Note: the PDK is modified. The flow below ran on IHP SG13G2 with a modified .lib file, in which the cells' delays, pin capacitances and power were randomly rescaled. The results are therefore not those of the original IHP SG13G2. The other PDK files (.lef, .gds, wire RC) are unchanged.

--- config.mk ---
export PLATFORM = ihp-sg13g2
export DESIGN_NAME = rgb_stream_packer
export DESIGN_NICKNAME = d
export VERILOG_FILES = /design/src/rtl/rgb_stream_packer.sv
export SDC_FILE = /design/constraint.sdc
export NUM_CORES = 1
export LEC_CHECK = 0
export BUFFER_PORTS_ARGS = -buffer_cell sg13g2_buf_2
export CAP_MARGIN = 20
export CORE_MARGIN = 22
export CORE_UTILIZATION = 55
export CTS_BUF_LIST = sg13g2_buf_4 sg13g2_buf_8 sg13g2_buf_16
export DETAILED_ROUTE_END_ITERATION = 10
export LIB_FILES = /design/modified/sg13g2_stdcell_typ_1p20V_25C.lib
export PLACE_DENSITY_LB_ADDON = 0.3
export RECOVER_POWER = 25
export SYNTH_ARGS = -nofsm -noshare
export SYNTH_HDL_FRONTEND = slang
export SYNTH_SLANG_ARGS = --single-unit
export TNS_END_PERCENT = 10
--- constraint.sdc ---
create_clock -name aclk -period 1.2 [get_ports aclk]
set_input_delay 0.24 -clock aclk [delete_from_list [all_inputs] [get_ports aclk]]
set_output_delay 0.24 -clock aclk [all_outputs]
set_load 0.01 [all_outputs]
--- src/rtl/rgb_stream_packer.sv ---
// Packs 24-bit RGB pixels into a 32-bit AXI4-Stream, little-endian by byte:
// four pixels become three words, with tuser marking start-of-frame and tlast end-of-line.
module rgb_stream_packer (
    input  logic        aclk,
    input  logic        aresetn,
    input  logic [7:0]  r,
    input  logic [7:0]  g,
    input  logic [7:0]  b,
    input  logic        valid,
    input  logic        sof,
    input  logic        eol,
    output logic        in_stream_ready,
    output logic [31:0] out_stream_tdata,
    output logic [3:0]  out_stream_tkeep,
    output logic        out_stream_tlast,
    input  logic        out_stream_tready,
    output logic        out_stream_tvalid,
    output logic        out_stream_tuser
);

    logic [1:0]  phase_r;
    logic [23:0] hold_r;
    logic        hold_sof_r;
    logic        pend_r;
    logic [31:0] pend_data_r;
    logic [31:0] tdata_r;
    logic        tvalid_r;
    logic        tlast_r;
    logic        tuser_r;

    logic [23:0] pix_s;
    logic        load_s;
    logic        accept_s;
    logic [1:0]  eff_phase_s;
    logic [1:0]  phase_nxt_s;
    logic        emit_s;
    logic [31:0] emit_data_s;
    logic        emit_last_s;
    logic        emit_user_s;
    logic        pend_s;
    logic [31:0] pend_data_s;

    assign out_stream_tdata  = tdata_r;
    assign out_stream_tvalid = tvalid_r;
    assign out_stream_tlast  = tlast_r;
    assign out_stream_tuser  = tuser_r;
    assign out_stream_tkeep  = 4'hF;

    // Handshake: an eol at phase 1/2 leaves a second word queued, which blocks input for one word slot.
    always_comb begin
        pix_s           = {r, g, b};
        load_s          = out_stream_tready || !tvalid_r;
        in_stream_ready = load_s && !pend_r;
        accept_s        = valid && in_stream_ready;
    end

    // Word assembly for the pixel being accepted; sof restarts the group at phase 0.
    always_comb begin
        eff_phase_s = sof ? 2'd0 : phase_r;
        phase_nxt_s = phase_r;
        emit_s      = 1'b0;
        emit_data_s = 32'h0000_0000;
        emit_last_s = 1'b0;
        emit_user_s = 1'b0;
        pend_s      = 1'b0;
        pend_data_s = 32'h0000_0000;
        case (eff_phase_s)
            2'd0: begin
                if (eol) begin
                    emit_s      = 1'b1;
                    emit_data_s = {8'h00, pix_s};
                    emit_last_s = 1'b1;
                    emit_user_s = sof;
                    phase_nxt_s = 2'd0;
                end else begin
                    phase_nxt_s = 2'd1;
                end
            end
            2'd1: begin
                emit_s      = 1'b1;
                emit_data_s = {pix_s[7:0], hold_r};
                emit_user_s = hold_sof_r;
                if (eol) begin
                    pend_s      = 1'b1;
                    pend_data_s = {16'h0000, pix_s[23:8]};
                    phase_nxt_s = 2'd0;
                end else begin
                    phase_nxt_s = 2'd2;
                end
            end
            2'd2: begin
                emit_s      = 1'b1;
                emit_data_s = {pix_s[15:0], hold_r[23:8]};
                if (eol) begin
                    pend_s      = 1'b1;
                    pend_data_s = {24'h00_0000, pix_s[23:16]};
                    phase_nxt_s = 2'd0;
                end else begin
                    phase_nxt_s = 2'd3;
                end
            end
            2'd3: begin
                emit_s      = 1'b1;
                emit_data_s = {pix_s, hold_r[23:16]};
                emit_last_s = eol;
                phase_nxt_s = 2'd0;
            end
            default: begin
                phase_nxt_s = 2'd0;
            end
        endcase
    end

    // Phase tracking, previous-pixel store and output register update.
    always_ff @(posedge aclk) begin
        if (aresetn) begin
            phase_r     <= 2'd0;
            hold_r      <= 24'h00_0000;
            hold_sof_r  <= 1'b0;
            pend_r      <= 1'b0;
            pend_data_r <= 32'h0000_0000;
            tdata_r     <= 32'h0000_0000;
            tvalid_r    <= 1'b0;
            tlast_r     <= 1'b0;
            tuser_r     <= 1'b0;
        end else begin
            if (accept_s) begin
                phase_r    <= phase_nxt_s;
                hold_r     <= pix_s;
                hold_sof_r <= sof;
            end
            if (load_s) begin
                if (pend_r) begin
                    tdata_r  <= pend_data_r;
                    tvalid_r <= 1'b1;
                    tlast_r  <= 1'b1;
                    tuser_r  <= 1'b0;
                    pend_r   <= 1'b0;
                end else if (accept_s && emit_s) begin
                    tdata_r     <= emit_data_s;
                    tvalid_r    <= 1'b1;
                    tlast_r     <= emit_last_s;
                    tuser_r     <= emit_user_s;
                    pend_r      <= pend_s;
                    pend_data_r <= pend_data_s;
                end else begin
                    tvalid_r <= 1'b0;
                    tlast_r  <= 1'b0;
                    tuser_r  <= 1'b0;
                end
            end
        end
    end

endmodule

--- ihp-sg13g2_excerpts/config.mk ---
# Excerpt of ihp-sg13g2/config.mk
# The design's config.mk overrides what is set with ?=.
export DONT_USE_CELLS += \
sg13g2_lgcp_1 \
sg13g2_sighold \
sg13g2_slgcp_1 \
sg13g2_dfrbp_2
export CORE_MARGIN ?= 17.5
export PLACE_DENSITY ?= 0.65
export MIN_ROUTING_LAYER    ?= Metal2
export MAX_ROUTING_LAYER    ?= Metal5
--- ihp-sg13g2_excerpts/tech.lef ---
# Excerpt of ihp-sg13g2/lef/sg13g2_tech.lef
LAYER Metal1
  TYPE ROUTING ;
  DIRECTION HORIZONTAL ;
  PITCH 0.42 ;
  WIDTH 0.16 ;
END Metal1
LAYER Metal2
  TYPE ROUTING ;
  DIRECTION VERTICAL ;
  PITCH 0.48 ;
  WIDTH 0.20 ;
END Metal2
LAYER Metal3
  TYPE ROUTING ;
  DIRECTION HORIZONTAL ;
  PITCH 0.42 ;
  WIDTH 0.20 ;
END Metal3
LAYER Metal4
  TYPE ROUTING ;
  DIRECTION VERTICAL ;
  PITCH 0.48 ;
  WIDTH 0.20 ;
END Metal4
LAYER Metal5
  TYPE ROUTING ;
  DIRECTION HORIZONTAL ;
  PITCH 0.42 ;
  WIDTH 0.20 ;
END Metal5
# Excerpt of ihp-sg13g2/lef/sg13g2_stdcell.lef
SITE CoreSite
  CLASS CORE ;
  SIZE 0.48 BY 3.78 ;
END CoreSite
--- ihp-sg13g2_excerpts/setRC.tcl ---
# Excerpt of ihp-sg13g2/setRC.tcl
# Resistance in kohm and capacitance in pF, per um of wire. Final timing uses extracted values instead.
set_layer_rc -layer Metal2 -resistance 2.53519E-03 -capacitance 1.69121E-04
set_layer_rc -layer Metal3 -resistance 1.54329E-03 -capacitance 1.82832E-04
set_layer_rc -layer Metal4 -resistance 6.31424E-04 -capacitance 1.66454E-04
set_layer_rc -layer Metal5 -resistance 6.84051E-04 -capacitance 8.57431E-05
set_wire_rc -signal -resistance 2.07259E-03 -capacitance 1.73072E-04
set_wire_rc -clock -resistance 2.48603E-03 -capacitance 1.44812E-04
--- ihp-sg13g2_excerpts/modified/cells.lib ---
/* modified .lib (not the original values) */
/* An excerpt, not the whole library; the values are the modified ones that the flow read. Cells:
   for some kinds of gate, the type with the most instances after synthesis of run 1. It also covers
   part of the worst setup path after synthesis of run 1. Delay tables are given for some arcs of
   that path, cut to the rows and columns near its slews and loads. Further tables are examples,
   with their first few index points only. Everything else is left out. */
/* /design/modified/sg13g2_stdcell_typ_1p20V_25C.lib (modified) */
library (sg13g2_stdcell_typ_1p20V_25C) {
  delay_model : table_lookup;
  capacitive_load_unit (1,pf);
  leakage_power_unit : "1pW";
  time_unit : "1ns";
  voltage_unit : "1V";
  nom_voltage : 1.2;
  power_lut_template (POWER_7x7ds1) {
    variable_1 : input_transition_time;
    variable_2 : total_output_net_capacitance;
  }
  lu_table_template (TIMING_DELAY_7x7ds1) {
    variable_1 : input_net_transition;
    variable_2 : total_output_net_capacitance;
  }
  power_lut_template (passive_POWER_7x1ds1) {
    variable_1 : input_transition_time;
  }
  cell (sg13g2_a21oi_1) {
    area : 9.072;
    cell_leakage_power : 129.359;
    pin (Y) {
      direction : "output";
      function : "!((A1*A2)+B1)";
      max_capacitance : 0.3;
      timing () {
        related_pin : "A2";
        timing_sense : negative_unate;
        timing_type : combinational;
        cell_rise (TIMING_DELAY_7x7ds1) {
          index_1 ("0.0186, 0.0966, 0.174");
          index_2 ("0.001, 0.0234");
          values ( \
            "0.0340662, 0.1156", \
            "0.0515372, 0.136175", \
            "0.0620843, 0.153435" \
          );
        }
      }
      internal_power () {
        related_pin : "B1";
        rise_power (POWER_7x7ds1) {
          index_1 ("0.0186, 0.0966, 0.174");
          index_2 ("0.001, 0.0234, 0.039");
          values ( \
            "0.00268983, 0.00322651, 0.003177", \
            "0.00261853, 0.00292801, 0.00298562", \
            "0.00280324, 0.0028362, 0.00290756" \
          );
        }
      }
    }
    pin (A1) {
      direction : "input";
      capacitance : 0.00304406;
    }
    pin (A2) {
      direction : "input";
      capacitance : 0.00307998;
    }
    pin (B1) {
      direction : "input";
      capacitance : 0.00290707;
    }
  }
  cell (sg13g2_and2_1) {
    area : 9.072;
    cell_leakage_power : 173.389;
    pin (X) {
      direction : "output";
      function : "(A*B)";
      max_capacitance : 0.3;
      timing () {
        related_pin : "B";
        timing_sense : positive_unate;
        timing_type : combinational;
        cell_rise (TIMING_DELAY_7x7ds1) {
          index_1 ("0.0186, 0.0966");
          index_2 ("0.001, 0.0234");
          values ( \
            "0.0751163, 0.148089", \
            "0.107889, 0.181699" \
          );
        }
      }
    }
    pin (A) {
      direction : "input";
      capacitance : 0.00277139;
    }
    pin (B) {
      direction : "input";
      capacitance : 0.00276437;
    }
  }
  cell (sg13g2_buf_1) {
    area : 7.2576;
    cell_leakage_power : 70.6029;
    pin (X) {
      direction : "output";
      function : "A";
      max_capacitance : 0.3;
      timing () {
        related_pin : "A";
        timing_sense : positive_unate;
        timing_type : combinational;
        cell_rise (TIMING_DELAY_7x7ds1) {
          index_1 ("0.0186, 0.0966");
          index_2 ("0.001, 0.0234");
          values ( \
            "0.0303175, 0.0703421", \
            "0.0506143, 0.0910291" \
          );
        }
      }
    }
    pin (A) {
      direction : "input";
      capacitance : 0.00201442;
    }
  }
  cell (sg13g2_buf_2) {
    area : 9.072;
    pin (X) {
      direction : "output";
      function : "A";
      max_capacitance : 0.6;
      timing () {
        related_pin : "A";
        timing_sense : positive_unate;
        timing_type : combinational;
        cell_rise (TIMING_DELAY_7x7ds1) {
          index_1 ("0.0186, 0.0966, 0.174");
          index_2 ("0.001, 0.0468");
          values ( \
            "0.0342017, 0.0769832", \
            "0.0570401, 0.100481", \
            "0.0718171, 0.116162" \
          );
        }
      }
    }
    pin (A) {
      direction : "input";
      capacitance : 0.00233114;
    }
  }
  cell (sg13g2_buf_8) {
    area : 23.5872;
    pin (X) {
      direction : "output";
      function : "A";
      max_capacitance : 2.4;
      timing () {
        related_pin : "A";
        timing_sense : positive_unate;
        timing_type : combinational;
        cell_fall (TIMING_DELAY_7x7ds1) {
          index_1 ("0.0186, 0.0966");
          index_2 ("0.001, 0.1872");
          values ( \
            "0.0384549, 0.0784362", \
            "0.0611208, 0.10184" \
          );
        }
      }
    }
    pin (A) {
      direction : "input";
      capacitance : 0.00762354;
    }
  }
  cell (sg13g2_dfrbpq_1) {
    area : 48.9888;
    cell_leakage_power : 326.73;
    pin (Q) {
      direction : "output";
      function : "IQ";
      max_capacitance : 0.3;
      timing () {
        related_pin : "CLK";
        timing_sense : non_unate;
        timing_type : rising_edge;
        cell_rise (TIMING_DELAY_7x7ds1) {
          index_1 ("0.0186, 0.0966, 0.174");
          index_2 ("0.001, 0.0234");
          values ( \
            "0.090661, 0.128502", \
            "0.112452, 0.150627", \
            "0.12734, 0.165445" \
          );
        }
      }
    }
    pin (CLK) {
      direction : "input";
      capacitance : 0.00321283;
      internal_power () {
        rise_power (passive_POWER_7x1ds1) {
          index_1 ("0.0186, 0.0966");
          values ( \
            "0.0082851, 0.00799537" \
          );
        }
      }
    }
    pin (D) {
      direction : "input";
      capacitance : 0.00164676;
    }
    pin (RESET_B) {
      direction : "input";
      capacitance : 0.00590053;
    }
    ff (IQ,IQN) {
      clear : "RESET_B'";
      clocked_on : "CLK";
      next_state : "D";
    }
  }
  cell (sg13g2_inv_1) {
    area : 5.4432;
    cell_leakage_power : 46.6224;
    pin (Y) {
      direction : "output";
      function : "!(A)";
      max_capacitance : 0.3;
      timing () {
        related_pin : "A";
        timing_sense : negative_unate;
        timing_type : combinational;
        cell_rise (TIMING_DELAY_7x7ds1) {
          index_1 ("0.0186, 0.0966, 0.174");
          index_2 ("0.001, 0.0234");
          values ( \
            "0.0213873, 0.0882928", \
            "0.0414267, 0.132474", \
            "0.0514377, 0.167471" \
          );
        }
      }
    }
    pin (A) {
      direction : "input";
      capacitance : 0.00246601;
    }
  }
  cell (sg13g2_mux2_1) {
    area : 18.144;
    cell_leakage_power : 275.9;
    pin (X) {
      direction : "output";
      function : "(!S*A0)+(S*A1)";
      max_capacitance : 0.3;
      timing () {
        related_pin : "A0";
        timing_sense : positive_unate;
        timing_type : combinational;
        cell_rise (TIMING_DELAY_7x7ds1) {
          index_1 ("0.0186, 0.0966");
          index_2 ("0.001, 0.0234");
          values ( \
            "0.0598771, 0.1134", \
            "0.0867929, 0.140568" \
          );
        }
      }
    }
    pin (A0) {
      direction : "input";
      capacitance : 0.00244688;
    }
    pin (A1) {
      direction : "input";
      capacitance : 0.00253846;
    }
    pin (S) {
      direction : "input";
      capacitance : 0.00444427;
    }
  }
  cell (sg13g2_nand2_1) {
    area : 7.2576;
    cell_leakage_power : 66.6214;
    pin (Y) {
      direction : "output";
      function : "!(A*B)";
      max_capacitance : 0.3;
      internal_power () {
        related_pin : "B";
        rise_power (POWER_7x7ds1) {
          index_1 ("0.0186, 0.0966, 0.174");
          index_2 ("0.001, 0.0234, 0.039");
          values ( \
            "0.00253196, 0.00272346, 0.00269143", \
            "0.00233394, 0.00254677, 0.00255351", \
            "0.00248495, 0.00246672, 0.00251489" \
          );
        }
      }
    }
    pin (A) {
      direction : "input";
      capacitance : 0.00271277;
    }
    pin (B) {
      direction : "input";
      capacitance : 0.00279943;
    }
  }
  cell (sg13g2_nand3_1) {
    area : 9.072;
    pin (Y) {
      direction : "output";
      function : "!(A*B*C)";
      max_capacitance : 0.3;
      timing () {
        related_pin : "C";
        timing_sense : negative_unate;
        timing_type : combinational;
        cell_fall (TIMING_DELAY_7x7ds1) {
          index_1 ("0.0186, 0.0966");
          index_2 ("0.001, 0.0234");
          values ( \
            "0.0434348, 0.14631", \
            "0.0629986, 0.17006" \
          );
        }
      }
    }
    pin (A) {
      direction : "input";
      capacitance : 0.00270698;
    }
    pin (B) {
      direction : "input";
      capacitance : 0.00282892;
    }
    pin (C) {
      direction : "input";
      capacitance : 0.00280042;
    }
  }
  cell (sg13g2_nor2b_1) {
    area : 9.072;
    cell_leakage_power : 113.324;
    pin (Y) {
      direction : "output";
      function : "!(A+!B_N)";
      max_capacitance : 0.3;
    }
    pin (A) {
      direction : "input";
      capacitance : 0.00277731;
    }
    pin (B_N) {
      direction : "input";
      capacitance : 0.00215263;
    }
  }
  cell (sg13g2_nor2b_2) {
    area : 12.7008;
    pin (Y) {
      direction : "output";
      function : "!(A+!B_N)";
      max_capacitance : 0.6;
      timing () {
        related_pin : "A";
        timing_sense : negative_unate;
        timing_type : combinational;
        cell_rise (TIMING_DELAY_7x7ds1) {
          index_1 ("0.0186, 0.0966");
          index_2 ("0.001, 0.0468");
          values ( \
            "0.029493, 0.160241", \
            "0.0492531, 0.194153" \
          );
        }
      }
    }
    pin (A) {
      direction : "input";
      capacitance : 0.00538807;
    }
    pin (B_N) {
      direction : "input";
      capacitance : 0.00254645;
    }
  }
  cell (sg13g2_o21ai_1) {
    area : 9.072;
    cell_leakage_power : 94.98;
    pin (Y) {
      direction : "output";
      function : "!((A1+A2)*B1)";
      max_capacitance : 0.3;
      timing () {
        related_pin : "A1";
        timing_sense : negative_unate;
        timing_type : combinational;
        cell_rise (TIMING_DELAY_7x7ds1) {
          index_1 ("0.0186, 0.0966, 0.174");
          index_2 ("0.001, 0.0234, 0.039");
          values ( \
            "0.0648363, 0.216918, 0.321054", \
            "0.0924879, 0.248351, 0.352762", \
            "0.110467, 0.275252, 0.380045" \
          );
        }
      }
    }
    pin (A1) {
      direction : "input";
      capacitance : 0.00364127;
    }
    pin (A2) {
      direction : "input";
      capacitance : 0.00360785;
    }
    pin (B1) {
      direction : "input";
      capacitance : 0.0034664;
    }
  }
  cell (sg13g2_or3_1) {
    area : 12.7008;
    cell_leakage_power : 137.773;
    pin (X) {
      direction : "output";
      function : "(A+B+C)";
      max_capacitance : 0.3;
      timing () {
        related_pin : "A";
        timing_sense : positive_unate;
        timing_type : combinational;
        cell_rise (TIMING_DELAY_7x7ds1) {
          index_1 ("0.0186, 0.0966");
          index_2 ("0.001, 0.0234");
          values ( \
            "0.0393794, 0.0806402", \
            "0.0643196, 0.105821" \
          );
        }
      }
    }
    pin (A) {
      direction : "input";
      capacitance : 0.00264611;
    }
    pin (B) {
      direction : "input";
      capacitance : 0.00257818;
    }
    pin (C) {
      direction : "input";
      capacitance : 0.00245114;
    }
  }
  cell (sg13g2_tiehi) {
    area : 7.2576;
    cell_leakage_power : 74.3246;
    pin (L_HI) {
      direction : "output";
      function : "1";
    }
  }
}
# results with the modified .lib
Word-level counts from Yosys, hierarchy flattened:

Cells that the tools add are included.

* bits in registers: 95

* equality and inequality tests: 3
* mux-type cells: 26
* bitwise logic cells: 1
* reduce and logical (&&, ||, !) cells: 12

Operator list (number)
* case mux 32 bit (4 select lines): 1
* two-way mux 32 bit: 2
* case mux 16 bit (2 select lines): 1
* two-way mux 24 bit: 1
* two-way mux 16 bit: 1
* two-way mux 1 bit: 12
* two-way mux 8 bit: 1
* case mux 2 bit (4 select lines): 1
* two-way mux 2 bit: 3
* case mux 1 bit (2 select lines): 3
* == test 2 bit (second input constant): 2
* logical AND 1 bit: 3
* AND reduction 3 bit: 1
* OR reduction 3 bit: 1
* == test 2 x 1 -> 1 bit (second input constant): 1
* zero test 1 bit: 2
* zero test 2 bit: 1
* AND reduction 2 bit: 1
* nonzero test 2 bit: 1
* OR reduction 2 bit: 1
* logical OR 1 bit: 1
* inverter 1 bit: 1

Logic depth before layout (Yosys ltp):

Gate-level depths: netlist of run 1.

* depth after elaboration: 7
* gate-level depth with buffers: 9
* gate-level depth less buffers: 5

Worst setup path after synthesis of run 1:

OpenSTA, ideal clock, no wires.

* kind: input-to-reg
* start: input sof
* end: register pend_data_r[8]
* data arrival time: 0.706 ns
* data required time: 1.131 ns
* slack: 0.425 ns
* stages on the path: 8
* cell sequence: buf_8 -> nor2b_2 -> and2_1 -> buf_1 -> and2_1 -> buf_2 -> nand3_1 -> a21oi_1

* longest elaborated chain between the ends: 6

RTL lines
* start, declared: line 10 `input logic sof,`
* two-way mux 2 bit (*): line 59 `eff_phase_s = sof ? 2'd0 : phase_r;`
* == test 2 bit or == test 2 x 1 -> 1 bit (tied branches): line 67 `case (eff_phase_s)`
* OR reduction 3 bit (no source line)
* case mux 1 bit (2 select lines): line 67
* logical AND 1 bit: line 139 `end else if (accept_s && emit_s) begin`
* AND reduction 3 bit (no source line)
* end signal, assigned: line 145 `pend_data_r <= pend_data_s;`
* end, declared: line 25 `logic [31:0] pend_data_r;`

Mark *: on every way between the ends. The rest lies on a longest branch, timed or not.
A chain may end at the register's enable or synchronous reset.

Worst setup path after layout of run 1:

* start: register tvalid_r (netlist: out_stream_tvalid)
* end: output in_stream_ready

* longest elaborated chain between the ends: 3

RTL lines
* start, declared: line 27 `logic tvalid_r;`
* start signal, assigned: line 123 `tvalid_r <= 1'b0;`
* start signal, assigned: line 135 `tvalid_r <= 1'b1;`
* start signal, assigned: line 141 `tvalid_r <= 1'b1;`
* zero test 1 bit: line 52 `load_s = out_stream_tready || !tvalid_r;`
* logical OR 1 bit: line 52
* logical AND 1 bit: line 53 `in_stream_ready = load_s && !pend_r;`
* end, declared: line 12 `output logic in_stream_ready,`

Every way passes these cells.

The excerpt's cells in the synthesized netlist of run 1:

Instances and area
* nand2_1: number 96, area of all instances 696.7 µm²
* dfrbpq_1: number 79, area of all instances 3870.1 µm²
* a21oi_1: number 65, area of all instances 589.7 µm²
* buf_1: number 46, area of all instances 333.8 µm²
* o21ai_1: number 33, area of all instances 299.4 µm²
* nor2b_1: number 31, area of all instances 281.2 µm²
* or3_1: number 17, area of all instances 215.9 µm²
* mux2_1: number 16, area of all instances 290.3 µm²
* and2_1: number 14, area of all instances 127.0 µm²
* buf_2: number 14, area of all instances 127.0 µm²
* nand3_1: number 12, area of all instances 108.9 µm²
* inv_1: number 7, area of all instances 38.1 µm²
* buf_8: number 4, area of all instances 94.3 µm²
* nor2b_2: number 2, area of all instances 25.4 µm²
* tiehi: number 1, area of all instances 7.3 µm²
* types not in the excerpt (15): number 137, area of all instances 1539.0 µm²
* all cells: number 574, area of all instances 8644.2 µm²

Cell delays on the worst setup path before layout of run 1:

OpenSTA, ideal clock, no wires.

* kind: input-to-reg
* input arrival: 0.2400 ns

Arc by arc
* buf_8: pins A to X, transitions fall to fall, input slew 0.0000 ns, fanout 8, load capacitance 0.0303 pF, arc delay 0.0393 ns, output arrival 0.2793 ns
* nor2b_2: pins A to Y, transitions fall to rise, input slew 0.0160 ns, fanout 3, load capacitance 0.0069 pF, arc delay 0.0456 ns, output arrival 0.3250 ns
* and2_1: pins B to X, transitions rise to rise, input slew 0.0456 ns, fanout 1, load capacitance 0.0020 pF, arc delay 0.0898 ns, output arrival 0.4148 ns
* buf_1: pins A to X, transitions rise to rise, input slew 0.0248 ns, fanout 4, load capacitance 0.0106 pF, arc delay 0.0491 ns, output arrival 0.4639 ns
* and2_1: pins B to X, transitions rise to rise, input slew 0.0324 ns, fanout 1, load capacitance 0.0024 pF, arc delay 0.0854 ns, output arrival 0.5493 ns
* buf_2: pins A to X, transitions rise to rise, input slew 0.0278 ns, fanout 8, load capacitance 0.0233 pF, arc delay 0.0578 ns, output arrival 0.6071 ns
* nand3_1: pins C to Y, transitions rise to fall, input slew 0.0358 ns, fanout 1, load capacitance 0.0030 pF, arc delay 0.0572 ns, output arrival 0.6643 ns
* a21oi_1: pins A2 to Y, transitions fall to rise, input slew 0.0417 ns, fanout 1, load capacitance 0.0016 pF, arc delay 0.0416 ns, output arrival 0.7058 ns

* data arrival time: 0.7058 ns
* data required time: 1.1311 ns
* slack: 0.4253 ns

# results with the modified .lib
==> metrics.txt, run 1 <==
# TYPE chip_impl_metric gauge
chip_impl_metric{name="groute.usage.overall",unit="%"} 9.34
chip_impl_metric{name="share_seq_of_total_power",unit="%"} 40.9
chip_impl_metric{name="final.min_clock_period",unit="ns"} 0.909
chip_impl_metric{name="clk_pin_slew",unit="ns"} 0.02
chip_impl_metric{name="tightest_slew",unit="ns"} 0.186
chip_impl_metric{name="post_synth.cell_area_avg",unit="µm²"} 15.1
chip_impl_metric{name="antenna-diode-count",unit=""} 0
chip_impl_info{name="biggest_area_contributors_in_the_synthesized_netlist",value="dfrbpq_1 (45%), nand2_1 (8.1%), a21oi_1 (6.8%)"} 1
chip_impl_metric{name="metal3_usage",unit="%"} 14.5
chip_impl_info{name="cp-end-kind",value="output port"} 1
chip_impl_info{name="failed_checks",value="max-fanout violations"} 1
chip_impl_metric{name="cts_num_sinks",unit=""} 79
chip_impl_info{name="mostFrequentLayoutCells",value="buf_1 (97), nand2_1 (96), tiehi (83)"} 1
chip_impl_metric{name="finalSetupViolations",unit=""} 0
chip_impl_metric{name="num-nets-final",unit=""} 776
chip_impl_metric{name="grt_util_metal2",unit="%"} 23.6
chip_impl_info{name="cts-root-buf",value="buf_4"} 1
chip_impl_metric{name="grt_pass1_wl",unit="mm"} 30.5
chip_impl_metric{name="data_arrival_time_of_the_critical_path",unit="ns"} 0.67
chip_impl_metric{name="drt_iter0_drc",unit=""} 407
chip_impl_metric{name="crit_fanout",unit=""} 4
chip_impl_metric{name="muxShareOfSynthArea",unit="%"} 3.36
chip_impl_info{name="crit_chain",value="nor2b_1, nor2_1, buf_2"} 1
chip_impl_metric{name="post_synth_num_cell_types",unit=""} 30
chip_impl_metric{name="floorplan.io_pins",unit=""} 70
chip_impl_metric{name="h-tree-depth",unit=""} 4
chip_impl_metric{name="area_delta_synth_final",unit="%"} 21.3
chip_impl_info{name="tritoncts",value="done"} 1
chip_impl_info{name="run_status",value="finished with violations"} 1
chip_impl_metric{name="final.fill_count",unit=""} 757
chip_impl_metric{name="power.leakage",unit="nW"} 383
chip_impl_info{name="layout.cells.most_common",value="buf_1"} 1
chip_impl_metric{name="clk_path_buf_depth",unit=""} 2
chip_impl_metric{name="timing.final.hold_violations",unit=""} 0
chip_impl_metric{name="ratio_of_routed_vias_to_standard_cells",unit=""} 6.17
chip_impl_metric{name="synth.ff_latch_count",unit=""} 79
chip_impl_metric{name="placed_cells_incl_taps",unit=""} 727
chip_impl_metric{name="slew_headroom",unit="%"} 92.6
chip_impl_metric{name="die_h",unit="µm"} 169
chip_impl_metric{name="cp_num_buf_inv",unit=""} 1
chip_impl_metric{name="placed_cell_area",unit="µm²"} 9780
chip_impl_metric{name="worst_ir_drop_vdd",unit="mV"} 17.5
chip_impl_info{name="hold_path_class",value="in -> reg"} 1
chip_impl_metric{name="proportion_of_power_drawn_by_the_clock_network",unit="%"} 50.4
chip_impl_metric{name="setup_total_negative_slack",unit="ns"} 0
chip_impl_metric{name="synthXorXnorAreaFrac",unit="%"} 0
chip_impl_info{name="timing.setup.critical_path_class",value="reg -> out"} 1
chip_impl_metric{name="port-buffer-count",unit=""} 65
chip_impl_metric{name="firstDrtPassIters",unit=""} 4
chip_impl_metric{name="postSynthCellCount",unit=""} 574
chip_impl_metric{name="core",unit="µm²"} 15200
chip_impl_info{name="largest_area_contributor_in_the_netlist",value="dfrbpq_1"} 1
chip_impl_metric{name="cts_hold_buf",unit=""} 0
chip_impl_metric{name="n_taps",unit=""} 0
chip_impl_metric{name="post_drt_wl_per_cell",unit="µm"} 26.4
chip_impl_metric{name="die_area",unit="µm²"} 28700
chip_impl_metric{name="final_replace_weighted_congestion",unit=""} 0.484
chip_impl_metric{name="post-route-util",unit="%"} 69.2
chip_impl_metric{name="place_hpwl",unit="mm"} 15.3
chip_impl_metric{name="final.period_utilization",unit="%"} 75.8
chip_impl_metric{name="slew_violations",unit=""} 0
chip_impl_info{name="top_usage_layer",value="Metal2"} 1
chip_impl_metric{name="critical_path_required",unit="ns"} 0.96
chip_impl_metric{name="die_width",unit="µm"} 169
chip_impl_metric{name="route.vias.total",unit=""} 4594
chip_impl_metric{name="p_per_area",unit="nW/µm²"} 655
chip_impl_metric{name="final_antenna_net_count",unit=""} 0
chip_impl_metric{name="cts_resized",unit=""} 0
chip_impl_metric{name="slowest_delay",unit="ns"} 0.16
chip_impl_metric{name="std_cell_rows",unit=""} 32
chip_impl_metric{name="finClkSkew",unit="ns"} 0.00865
chip_impl_metric{name="antenna_found_initial",unit=""} 0
chip_impl_metric{name="yosysWarnings",unit=""} 1
chip_impl_info{name="timing.critical_path.from_type",value="flip-flop"} 1
chip_impl_metric{name="layout_cell_share_with_drive_strength_beyond_1",unit="%"} 10.1
chip_impl_metric{name="start_util",unit="%"} 57.1
chip_impl_metric{name="net-switching-power",unit="mW"} 1.27
chip_impl_metric{name="first_global_vias",unit=""} 4562
chip_impl_metric{name="intPower",unit="mW"} 5.60
chip_impl_metric{name="postCtsSetupBuffers",unit=""} 0
chip_impl_metric{name="sw_frac_of_total",unit="%"} 18.5
chip_impl_metric{name="power_frac_comb",unit="%"} 8.8
chip_impl_metric{name="metal4_track_utilization_from_global_routing",unit="%"} 0.475
chip_impl_metric{name="gr-total-overflow",unit=""} 0
chip_impl_metric{name="report.power.total",unit="mW"} 6.87
chip_impl_metric{name="grt_max_degree",unit=""} 17
chip_impl_metric{name="netlist.area_leader.share",unit="%"} 44.8
chip_impl_metric{name="max_fanout_violation_count",unit=""} 1
chip_impl_info{name="worst_path_dominant_cell_family",value="simple AND/OR/NAND/NOR gates"} 1
chip_impl_metric{name="synth-compound-area-share",unit="%"} 20.4
chip_impl_metric{name="cts-buffers-inserted",unit=""} 17
chip_impl_metric{name="maximum_clock_rate",unit="GHz"} 1.10
chip_impl_metric{name="instances_no_fill",unit=""} 745
chip_impl_metric{name="clkLatencyLatePin",unit="ns"} 0.25
chip_impl_info{name="critical_path.slowest_cell",value="nor2b_1"} 1
chip_impl_metric{name="route.detailed.drc",unit=""} 0
chip_impl_metric{name="mappedNetlistArea",unit="µm²"} 8650
chip_impl_metric{name="finish.instance_area",unit="µm²"} 10500
chip_impl_info{name="largest_family_of_logic_cells_by_synthesized_area",value="simple AND/OR/NAND/NOR gates"} 1
chip_impl_metric{name="totalWireLength",unit="mm"} 19.6
chip_impl_info{name="setup_repair_after_global_routing_missed_its_margin",value="false"} 1
chip_impl_metric{name="fraction_of_the_yosys_area_taken_by_sequential_cells",unit="%"} 44.8
chip_impl_metric{name="maxCapViolCount",unit=""} 0
chip_impl_metric{name="synth_simple_gate_area_share",unit="%"} 24.1
## power groups by stage
stage	clock (mW)	combinational, mW	sequential, mW
4_1_cts	3.49	0.599	2.81
3_5_place_dp	0	0.593	2.82
2_1_floorplan	0	0.389	2.82
6_report	3.46	0.602	2.81
5_1_grt	3.59	0.660	2.81
3_3_place_gp	0	0.578	2.82
## area by class of cell
class,count,area [µm²],share of cell area (%)
Sequential cell,79,3870,36.9
Inverter,9,56.2,0.537
Timing Repair Buffer,136,1060,10.1
Clock buffer,18,755,7.20
Tie cell,83,602,5.75
Multi-Input combinational cell,420,4140,39.5
## worst reg2reg max path: stages, from the launching register on
cell and delay (ns):
dfrbpq_1 0.10, buf_1 0.10, nor2b_2 0.08, and2_1 0.12, buf_1 0.10, buf_1 0.10, buf_1 0.09, nand2_1 0.07
a21oi_1 0.07
## flip-flops by register name, summed over array words and instances (netlist names)
| register | cells |
|---|---|
| hold_r | 24 |
| hold_sof_r | 1 |
| out_stream_tdata | 32 |
| out_stream_tlast | 1 |
| out_stream_tuser | 1 |
| out_stream_tvalid | 1 |
| pend_data_r | 16 |
| pend_r | 1 |
| phase_r | 2 |
## layer usage
metal / up-vias / routed length [µm]
Metal5: - / 95
Metal4: 8 / 1190
Metal3: 216 / 8510
Metal2: 2062 / 9840
Metal1: 2308 / -
## cell usage after synthesis
cell type and number:
a21o_1 15, a21oi_1 65, a21oi_2 2, a221oi_1 17, a22oi_1 38, and2_1 14
buf_1 46, buf_2 14, buf_4 1, buf_8 4, dfrbpq_1 79, inv_1 7
inv_2 1, inv_4 1, mux2_1 16, nand2_1 96, nand2_2 1, nand2b_1 16
nand3_1 12, nand3b_1 16, nor2_1 14, nor2_2 10, nor2b_1 31, nor2b_2 2
nor3_2 1, o21ai_1 33, or2_1 3, or3_1 17, or4_1 1, tiehi 1
## path summary, 6_finish.rpt
check	from	endpoint	slack [ns]	depth (start not counted)
worst max-delay path	out_stream_tvalid$_SDFFE_PP0P_	in_stream_ready	0.29	3
worst min-delay path	b[3]	hold_r[3]$_SDFFE_PP0P_	0.12	3
worst max register to register	pend_r$_SDFFE_PP0P_	hold_r[10]$_SDFFE_PP0P_	0.29	8
worst min register to register	pend_data_r[2]$_SDFFE_PP0P_	pend_data_r[2]$_SDFFE_PP0P_	0.17	2
## logic make-up after synthesis
group	Yosys count
AND/OR/NAND/NOR	234
AO/OA/AOI/OAI	170
flip-flops	79
buffers and inverters	74
multiplexers	16
other	1
## per-stage QoR
stage                     hold slack [ns]  setup slack (ns)
final                               0.121             0.291
after global routing                0.106             0.218
after CTS                           0.112             0.278
after detailed placement            0.169             0.217
after global placement              0.164             0.253
after floorplan                     0.159             0.425
Note: power is estimated with default switching activity, not from simulation.
==> inputs of run 2 (changes only) <==
clock period = 0.95 ns   (was 1.2 ns; I/O delays follow)
# results with the modified .lib
==> metrics.txt, run 2 (same netlist as run 1, synthesis figures left out) <==
# TYPE chip_impl_metric gauge
chip_impl_metric{name="grt_pass1_wl",unit="mm"} 30.5
chip_impl_metric{name="critical_path_cell_count",unit=""} 3
chip_impl_metric{name="max_fanout_violation_count",unit=""} 1
chip_impl_metric{name="ratio_of_routed_vias_to_standard_cells",unit=""} 6.08
chip_impl_metric{name="area_delta_synth_final",unit="%"} 21.8
chip_impl_metric{name="clk_path_buf_depth",unit=""} 2
chip_impl_metric{name="instances_no_fill",unit=""} 750
chip_impl_metric{name="clkLatencyLatePin",unit="ns"} 0.25
chip_impl_metric{name="slew_violations",unit=""} 0
chip_impl_metric{name="placed_cells_incl_taps",unit=""} 732
chip_impl_metric{name="first_global_vias",unit=""} 4588
chip_impl_metric{name="post_drt_wl_per_cell",unit="µm"} 26.1
chip_impl_metric{name="finish.instance_area",unit="µm²"} 10500
chip_impl_info{name="worst_path_dominant_cell_family",value="simple AND/OR/NAND/NOR gates"} 1
chip_impl_info{name="tritoncts",value="done"} 1
chip_impl_info{name="crit_chain",value="nor2b_1, nor2_1, buf_2"} 1
chip_impl_metric{name="die_width",unit="µm"} 169
chip_impl_metric{name="p_per_area",unit="nW/µm²"} 821
chip_impl_info{name="critical_path.slowest_cell",value="nor2b_1"} 1
chip_impl_metric{name="finClkSkew",unit="ns"} 0.00926
chip_impl_metric{name="cp_num_buf_inv",unit=""} 1
chip_impl_info{name="failed_checks",value="max-fanout violations"} 1
chip_impl_metric{name="floorplan.io_pins",unit=""} 70
chip_impl_metric{name="drt-metal2-wl",unit="mm"} 9.97
chip_impl_metric{name="h-tree-depth",unit=""} 4
chip_impl_metric{name="cts_resized",unit=""} 0
chip_impl_info{name="crit_start",value="out_stream_tvalid$_SDFFE_PP0P_"} 1
chip_impl_metric{name="maxCapViolCount",unit=""} 0
chip_impl_info{name="timing.critical_path.from_type",value="flip-flop"} 1
chip_impl_info{name="timing.critical_path.to",value="in_stream_ready"} 1
chip_impl_metric{name="gr-total-overflow",unit=""} 0
chip_impl_info{name="mostFrequentLayoutCells",value="nand2_1 (96), buf_1 (96), tiehi (83)"} 1
chip_impl_metric{name="n_taps",unit=""} 0
chip_impl_metric{name="post-route-util",unit="%"} 69.5
chip_impl_metric{name="cts-buffers-inserted",unit=""} 17
chip_impl_metric{name="data_arrival_time_of_the_critical_path",unit="ns"} 0.69
chip_impl_metric{name="groute.usage.overall",unit="%"} 9.38
chip_impl_metric{name="maximum_clock_rate",unit="GHz"} 1.14
chip_impl_metric{name="route.vias.total",unit=""} 4563
chip_impl_metric{name="layout_cell_share_with_drive_strength_beyond_1",unit="%"} 10.8
chip_impl_metric{name="std_cell_rows",unit=""} 32
chip_impl_metric{name="final_replace_weighted_congestion",unit=""} 0.485
chip_impl_metric{name="final.min_clock_period",unit="ns"} 0.879
chip_impl_info{name="reg2reg_to",value="out_stream_tdata[4]$_SDFFE_PP0P_"} 1
chip_impl_metric{name="power.leakage",unit="nW"} 380
chip_impl_metric{name="finalSetupViolations",unit=""} 0
chip_impl_info{name="hold_path_class",value="in -> reg"} 1
chip_impl_metric{name="antenna-diode-count",unit=""} 0
chip_impl_metric{name="crit_fanout",unit=""} 4
chip_impl_metric{name="tightest_slew",unit="ns"} 0.183
chip_impl_info{name="cp-end-kind",value="output port"} 1
chip_impl_metric{name="r2r.worst_path.cells",unit=""} 6
chip_impl_metric{name="clk_pin_slew",unit="ns"} 0.02
chip_impl_metric{name="grt_max_degree",unit=""} 17
chip_impl_metric{name="setup_total_negative_slack",unit="ns"} 0
chip_impl_metric{name="detailroute.wirelength.metal3",unit="mm"} 8.25
chip_impl_metric{name="final_antenna_net_count",unit=""} 0
chip_impl_info{name="timing.setup.critical_path_class",value="reg -> out"} 1
chip_impl_info{name="setup_repair_after_global_routing_missed_its_margin",value="false"} 1
chip_impl_metric{name="postCtsSetupBuffers",unit=""} 0
chip_impl_metric{name="num-nets-final",unit=""} 781
chip_impl_metric{name="place_hpwl",unit="mm"} 15.5
chip_impl_metric{name="die_h",unit="µm"} 169
chip_impl_metric{name="route.detailed.drc",unit=""} 0
chip_impl_metric{name="slowest_delay",unit="ns"} 0.17
chip_impl_metric{name="cts_hold_buf",unit=""} 0
chip_impl_metric{name="critical_path_required",unit="ns"} 0.76
chip_impl_info{name="cts-root-buf",value="buf_4"} 1
chip_impl_metric{name="die_area",unit="µm²"} 28700
chip_impl_metric{name="final.period_utilization",unit="%"} 92.5
chip_impl_metric{name="port-buffer-count",unit=""} 65
chip_impl_metric{name="drt_iter0_drc",unit=""} 332
chip_impl_metric{name="worst_ir_drop_vdd",unit="mV"} 19.9
chip_impl_metric{name="antenna_found_initial",unit=""} 0
chip_impl_metric{name="routed-wl-metal4",unit="mm"} 1.35
chip_impl_info{name="run_status",value="finished with violations"} 1
chip_impl_metric{name="slew_headroom",unit="%"} 92.7
chip_impl_metric{name="totalWireLength",unit="mm"} 19.6
chip_impl_metric{name="report.power.total",unit="mW"} 8.65
chip_impl_metric{name="cts_num_sinks",unit=""} 79
chip_impl_info{name="timing.rr.start",value="phase_r[1]$_SDFFE_PP0P_"} 1
chip_impl_metric{name="core",unit="µm²"} 15200
chip_impl_metric{name="firstDrtPassIters",unit=""} 5
chip_impl_metric{name="worst-r2r-setup-slack",unit="ns"} 0.10
chip_impl_metric{name="timing.final.hold_violations",unit=""} 0
chip_impl_metric{name="placed_cell_area",unit="µm²"} 9830
chip_impl_metric{name="start_util",unit="%"} 57.1
chip_impl_metric{name="largest_register_ff_count",unit=""} 32
-- run 2: worst register-to-register path, stage delays in order (launching register included) --
cell	delay, ns
dfrbpq_1	0.15
buf_1	0.11
or2_1	0.08
a21oi_2	0.09
buf_1	0.10
a221oi_1	0.15
o21ai_1	0.10
-- run 2: routing by layer --
metal / part of all wire (%) / vias to the layer above / global-route usage (%)
Metal4: 6.9 / 6 / 0.332
Metal2: 51 / 2045 / 24.5
Metal5: 0.21 / - / 0
Metal1: - / 2323 / -
Metal3: 42 / 189 / 14.0
-- run 2: worst min-delay path by stage --
stage                                           from                               end  slack, ns  cells past startpoint
global placement    out_stream_tdata[2]$_SDFFE_PP0P_  out_stream_tdata[2]$_SDFFE_PP0P_       0.16                      2
global route                                    g[7]           hold_r[15]$_SDFFE_PP0P_       0.05                      3
CTS                                             b[3]            hold_r[3]$_SDFFE_PP0P_       0.06                      3
detailed placement       pend_data_r[8]$_SDFFE_PP0P_       pend_data_r[8]$_SDFFE_PP0P_       0.17                      2
finish                                          b[3]            hold_r[3]$_SDFFE_PP0P_       0.07                      3
floorplan               pend_data_r[10]$_SDFFE_PP0P_      pend_data_r[10]$_SDFFE_PP0P_       0.16                      2
-- run 2: layout make-up --
type / count / area, µm²
Tie cell: 83 / 602
Inverter: 9 / 56.2
Fill cell: 730 / 4620
Multi-Input combinational cell: 420 / 4140
Timing Repair Buffer: 141 / 1100
Clock buffer: 18 / 755
Sequential cell: 79 / 3870
-- run 2: through the flow --
stage	setup slack [ns]	hold WS (ns)
after floorplan	0.225	0.159
after global placement	0.114	0.164
after detailed placement	0.0863	0.168
after CTS	0.0633	0.0579
after global routing	0.0105	0.0459
final	0.0713	0.0683
-- run 2: where the power goes --
part | internal, mW | total [mW] | switching, mW
sequential | 3.50 | 3.55 | 0.0491
clock | 3.27 | 4.33 | 1.06
combinational | 0.309 | 0.768 | 0.459
==> inputs of run 3 (changes only) <==
CORE_UTILIZATION = 45   (was 55)
# results with the modified .lib
==> metrics.txt, run 3 (same netlist as run 1, synthesis figures left out) <==
# TYPE chip_impl_metric gauge
chip_impl_info{name="cts-root-buf",value="buf_4"} 1
chip_impl_metric{name="setup_total_negative_slack",unit="ns"} 0
chip_impl_metric{name="layout_cell_share_with_drive_strength_beyond_1",unit="%"} 10.7
chip_impl_metric{name="die_h",unit="µm"} 183
chip_impl_info{name="crit_start",value="out_stream_tvalid$_SDFFE_PP0P_"} 1
chip_impl_metric{name="max_fanout_violation_count",unit=""} 1
chip_impl_metric{name="die_width",unit="µm"} 183
chip_impl_metric{name="cts_hold_buf",unit=""} 0
chip_impl_metric{name="fin_worst_hold_slack",unit="ns"} 0.0694
chip_impl_metric{name="gr-total-overflow",unit=""} 0
chip_impl_metric{name="core",unit="µm²"} 18800
chip_impl_info{name="critical_path.slowest_cell",value="nor2b_1"} 1
chip_impl_metric{name="cts_num_sinks",unit=""} 79
chip_impl_info{name="failed_checks",value="max-fanout violations"} 1
chip_impl_info{name="min_delay_worst_endpoint",value="hold_r[1]$_SDFFE_PP0P_"} 1
chip_impl_metric{name="die_area",unit="µm²"} 33300
chip_impl_metric{name="worst_ir_drop_vdd",unit="mV"} 13.7
chip_impl_metric{name="tightest_slew",unit="ns"} 0.204
chip_impl_info{name="hold_path.startpoint",value="b[1]"} 1
chip_impl_info{name="timing.rr.start",value="phase_r[0]$_SDFFE_PP0P_"} 1
chip_impl_metric{name="power.leakage",unit="nW"} 642
chip_impl_metric{name="instances_no_fill",unit=""} 763
chip_impl_metric{name="slew_headroom",unit="%"} 91.9
chip_impl_metric{name="std_cell_rows",unit=""} 36
chip_impl_metric{name="final_replace_weighted_congestion",unit=""} 0.511
chip_impl_metric{name="firstDrtPassIters",unit=""} 5
chip_impl_info{name="setup_repair_after_global_routing_missed_its_margin",value="false"} 1
chip_impl_metric{name="place_hpwl",unit="mm"} 15.8
chip_impl_info{name="mostFrequentLayoutCells",value="buf_1 (106), nand2_1 (97), tiehi (83)"} 1
chip_impl_metric{name="clk_pin_slew",unit="ns"} 0.02
chip_impl_metric{name="antenna_found_initial",unit=""} 0
chip_impl_metric{name="slowest_delay",unit="ns"} 0.16
chip_impl_metric{name="post-route-util",unit="%"} 56.5
chip_impl_metric{name="drt_iter0_drc",unit=""} 214
chip_impl_metric{name="critical_path_required",unit="ns"} 0.76
chip_impl_metric{name="finalSetupViolations",unit=""} 0
chip_impl_metric{name="crit_fanout",unit=""} 4
chip_impl_info{name="hold_path_class",value="in -> reg"} 1
chip_impl_metric{name="cts_resized",unit=""} 0
chip_impl_metric{name="num-nets-final",unit=""} 794
chip_impl_metric{name="maxCapViolCount",unit=""} 0
chip_impl_metric{name="slew_violations",unit=""} 0
chip_impl_metric{name="maximum_clock_rate",unit="GHz"} 1.16
chip_impl_metric{name="antenna-diode-count",unit=""} 0
chip_impl_metric{name="data_arrival_time_of_the_critical_path",unit="ns"} 0.67
chip_impl_metric{name="p_per_area",unit="nW/µm²"} 814
chip_impl_metric{name="placed_cells_incl_taps",unit=""} 745
chip_impl_metric{name="grt_max_degree",unit=""} 17
chip_impl_info{name="run_status",value="finished with violations"} 1
chip_impl_metric{name="clkLatencyLatePin",unit="ns"} 0.25
chip_impl_metric{name="groute.usage.overall",unit="%"} 8.06
chip_impl_metric{name="route.detailed.drc",unit=""} 0
chip_impl_metric{name="timing.final.hold_violations",unit=""} 0
chip_impl_info{name="timing.critical_path.from_type",value="flip-flop"} 1
chip_impl_metric{name="postCtsSetupBuffers",unit=""} 0
chip_impl_info{name="timing.setup.critical_path_class",value="reg -> out"} 1
chip_impl_metric{name="final_antenna_net_count",unit=""} 0
chip_impl_info{name="reg2reg_to",value="out_stream_tdata[3]$_SDFFE_PP0P_"} 1
chip_impl_metric{name="first_global_vias",unit=""} 4619
chip_impl_metric{name="totalWireLength",unit="mm"} 19.6
chip_impl_metric{name="start_util",unit="%"} 46.0
chip_impl_metric{name="port-buffer-count",unit=""} 65
chip_impl_metric{name="final.fill_count",unit=""} 1103
chip_impl_metric{name="ratio_of_routed_vias_to_standard_cells",unit=""} 6.01
chip_impl_info{name="tritoncts",value="done"} 1
chip_impl_info{name="layout.cells.most_common",value="buf_1"} 1
chip_impl_metric{name="final.min_clock_period",unit="ns"} 0.860
chip_impl_metric{name="largest_register_ff_count",unit=""} 32
chip_impl_metric{name="finClkSkew",unit="ns"} 0.00529
chip_impl_metric{name="cts-buffers-inserted",unit=""} 17
chip_impl_metric{name="post_drt_wl_per_cell",unit="µm"} 25.6
chip_impl_metric{name="hold_path_depth",unit=""} 3
chip_impl_info{name="crit_chain",value="nor2b_1, nor2_1, buf_2"} 1
chip_impl_metric{name="h-tree-depth",unit=""} 4
chip_impl_metric{name="floorplan.io_pins",unit=""} 70
chip_impl_metric{name="route.vias.total",unit=""} 4587
chip_impl_metric{name="area_delta_synth_final",unit="%"} 23.0
chip_impl_metric{name="clk_path_buf_depth",unit=""} 2
chip_impl_metric{name="worst-r2r-setup-slack",unit="ns"} 0.11
chip_impl_info{name="cp-end-kind",value="output port"} 1
chip_impl_metric{name="n_taps",unit=""} 0
chip_impl_metric{name="final.period_utilization",unit="%"} 90.5
chip_impl_metric{name="r2r.worst_path.cells",unit=""} 6
chip_impl_metric{name="grt_pass1_wl",unit="mm"} 30.5
==> run 3: cell count changes in the layout (fill, tap and decap cells not counted), sizes merged <==
cell / previous run / this run
buf: 159 / 172
==> run 3: layout make-up <==
class	count	area [µm²]	area share, %
repair buffers	154	1220	11.5
flip-flops and latches	79	3870	36.4
multi-input cells	420	4140	38.9
tie cells	83	602	5.66
clock buffers	18	755	7.10
inverters	9	56.2	0.529
==> run 3: worst max-delay path by stage <==
stage	cells after the start	slack [ns]	end
2_1_floorplan	8	0.23	pend_data_r[8]$_SDFFE_PP0P_
3_3_place_gp	8	0.09	pend_data_r[2]$_SDFFE_PP0P_
3_5_place_dp	10	0.02	pend_data_r[0]$_SDFFE_PP0P_
4_1_cts	3	0.07	in_stream_ready
5_1_grt	3	0.03	in_stream_ready
6_report	3	0.09	in_stream_ready
==> run 3: power breakdown <==
group / switching [mW] / total [mW] / internal, mW
registers: 0.0445 / 3.54 / 3.50
clock network: 1.07 / 4.35 / 3.27
logic: 0.457 / 0.770 / 0.313
==> run 3: metal layers <==
layer   wire length, µm  share of wire [%]  global-route usage [%]
Metal3             8740                 45                    12.9
Metal4              862                4.4                   0.325
Metal2             9950                 51                    19.9
Metal5               17              0.087                       0
==> run 3: stage by stage <==
step	area (µm²)	power, mW	setup slack, ns
6_report	10600	8.66	0.0898
5_1_grt	10600	8.93	0.0255
4_1_cts	10700	8.73	0.0678
3_5_place_dp	9940	4.33	0.0175
3_3_place_gp	9930	4.32	0.0880
2_1_floorplan	9240	4.05	0.225
==> run 3: worst max-delay path: cells and delay by family, from the launching register on <==
family	cells	cell delay [ns]
AND/OR/NAND/NOR	2	0.26
flip-flops	1	0.11
buffers and inverters	1	0.06
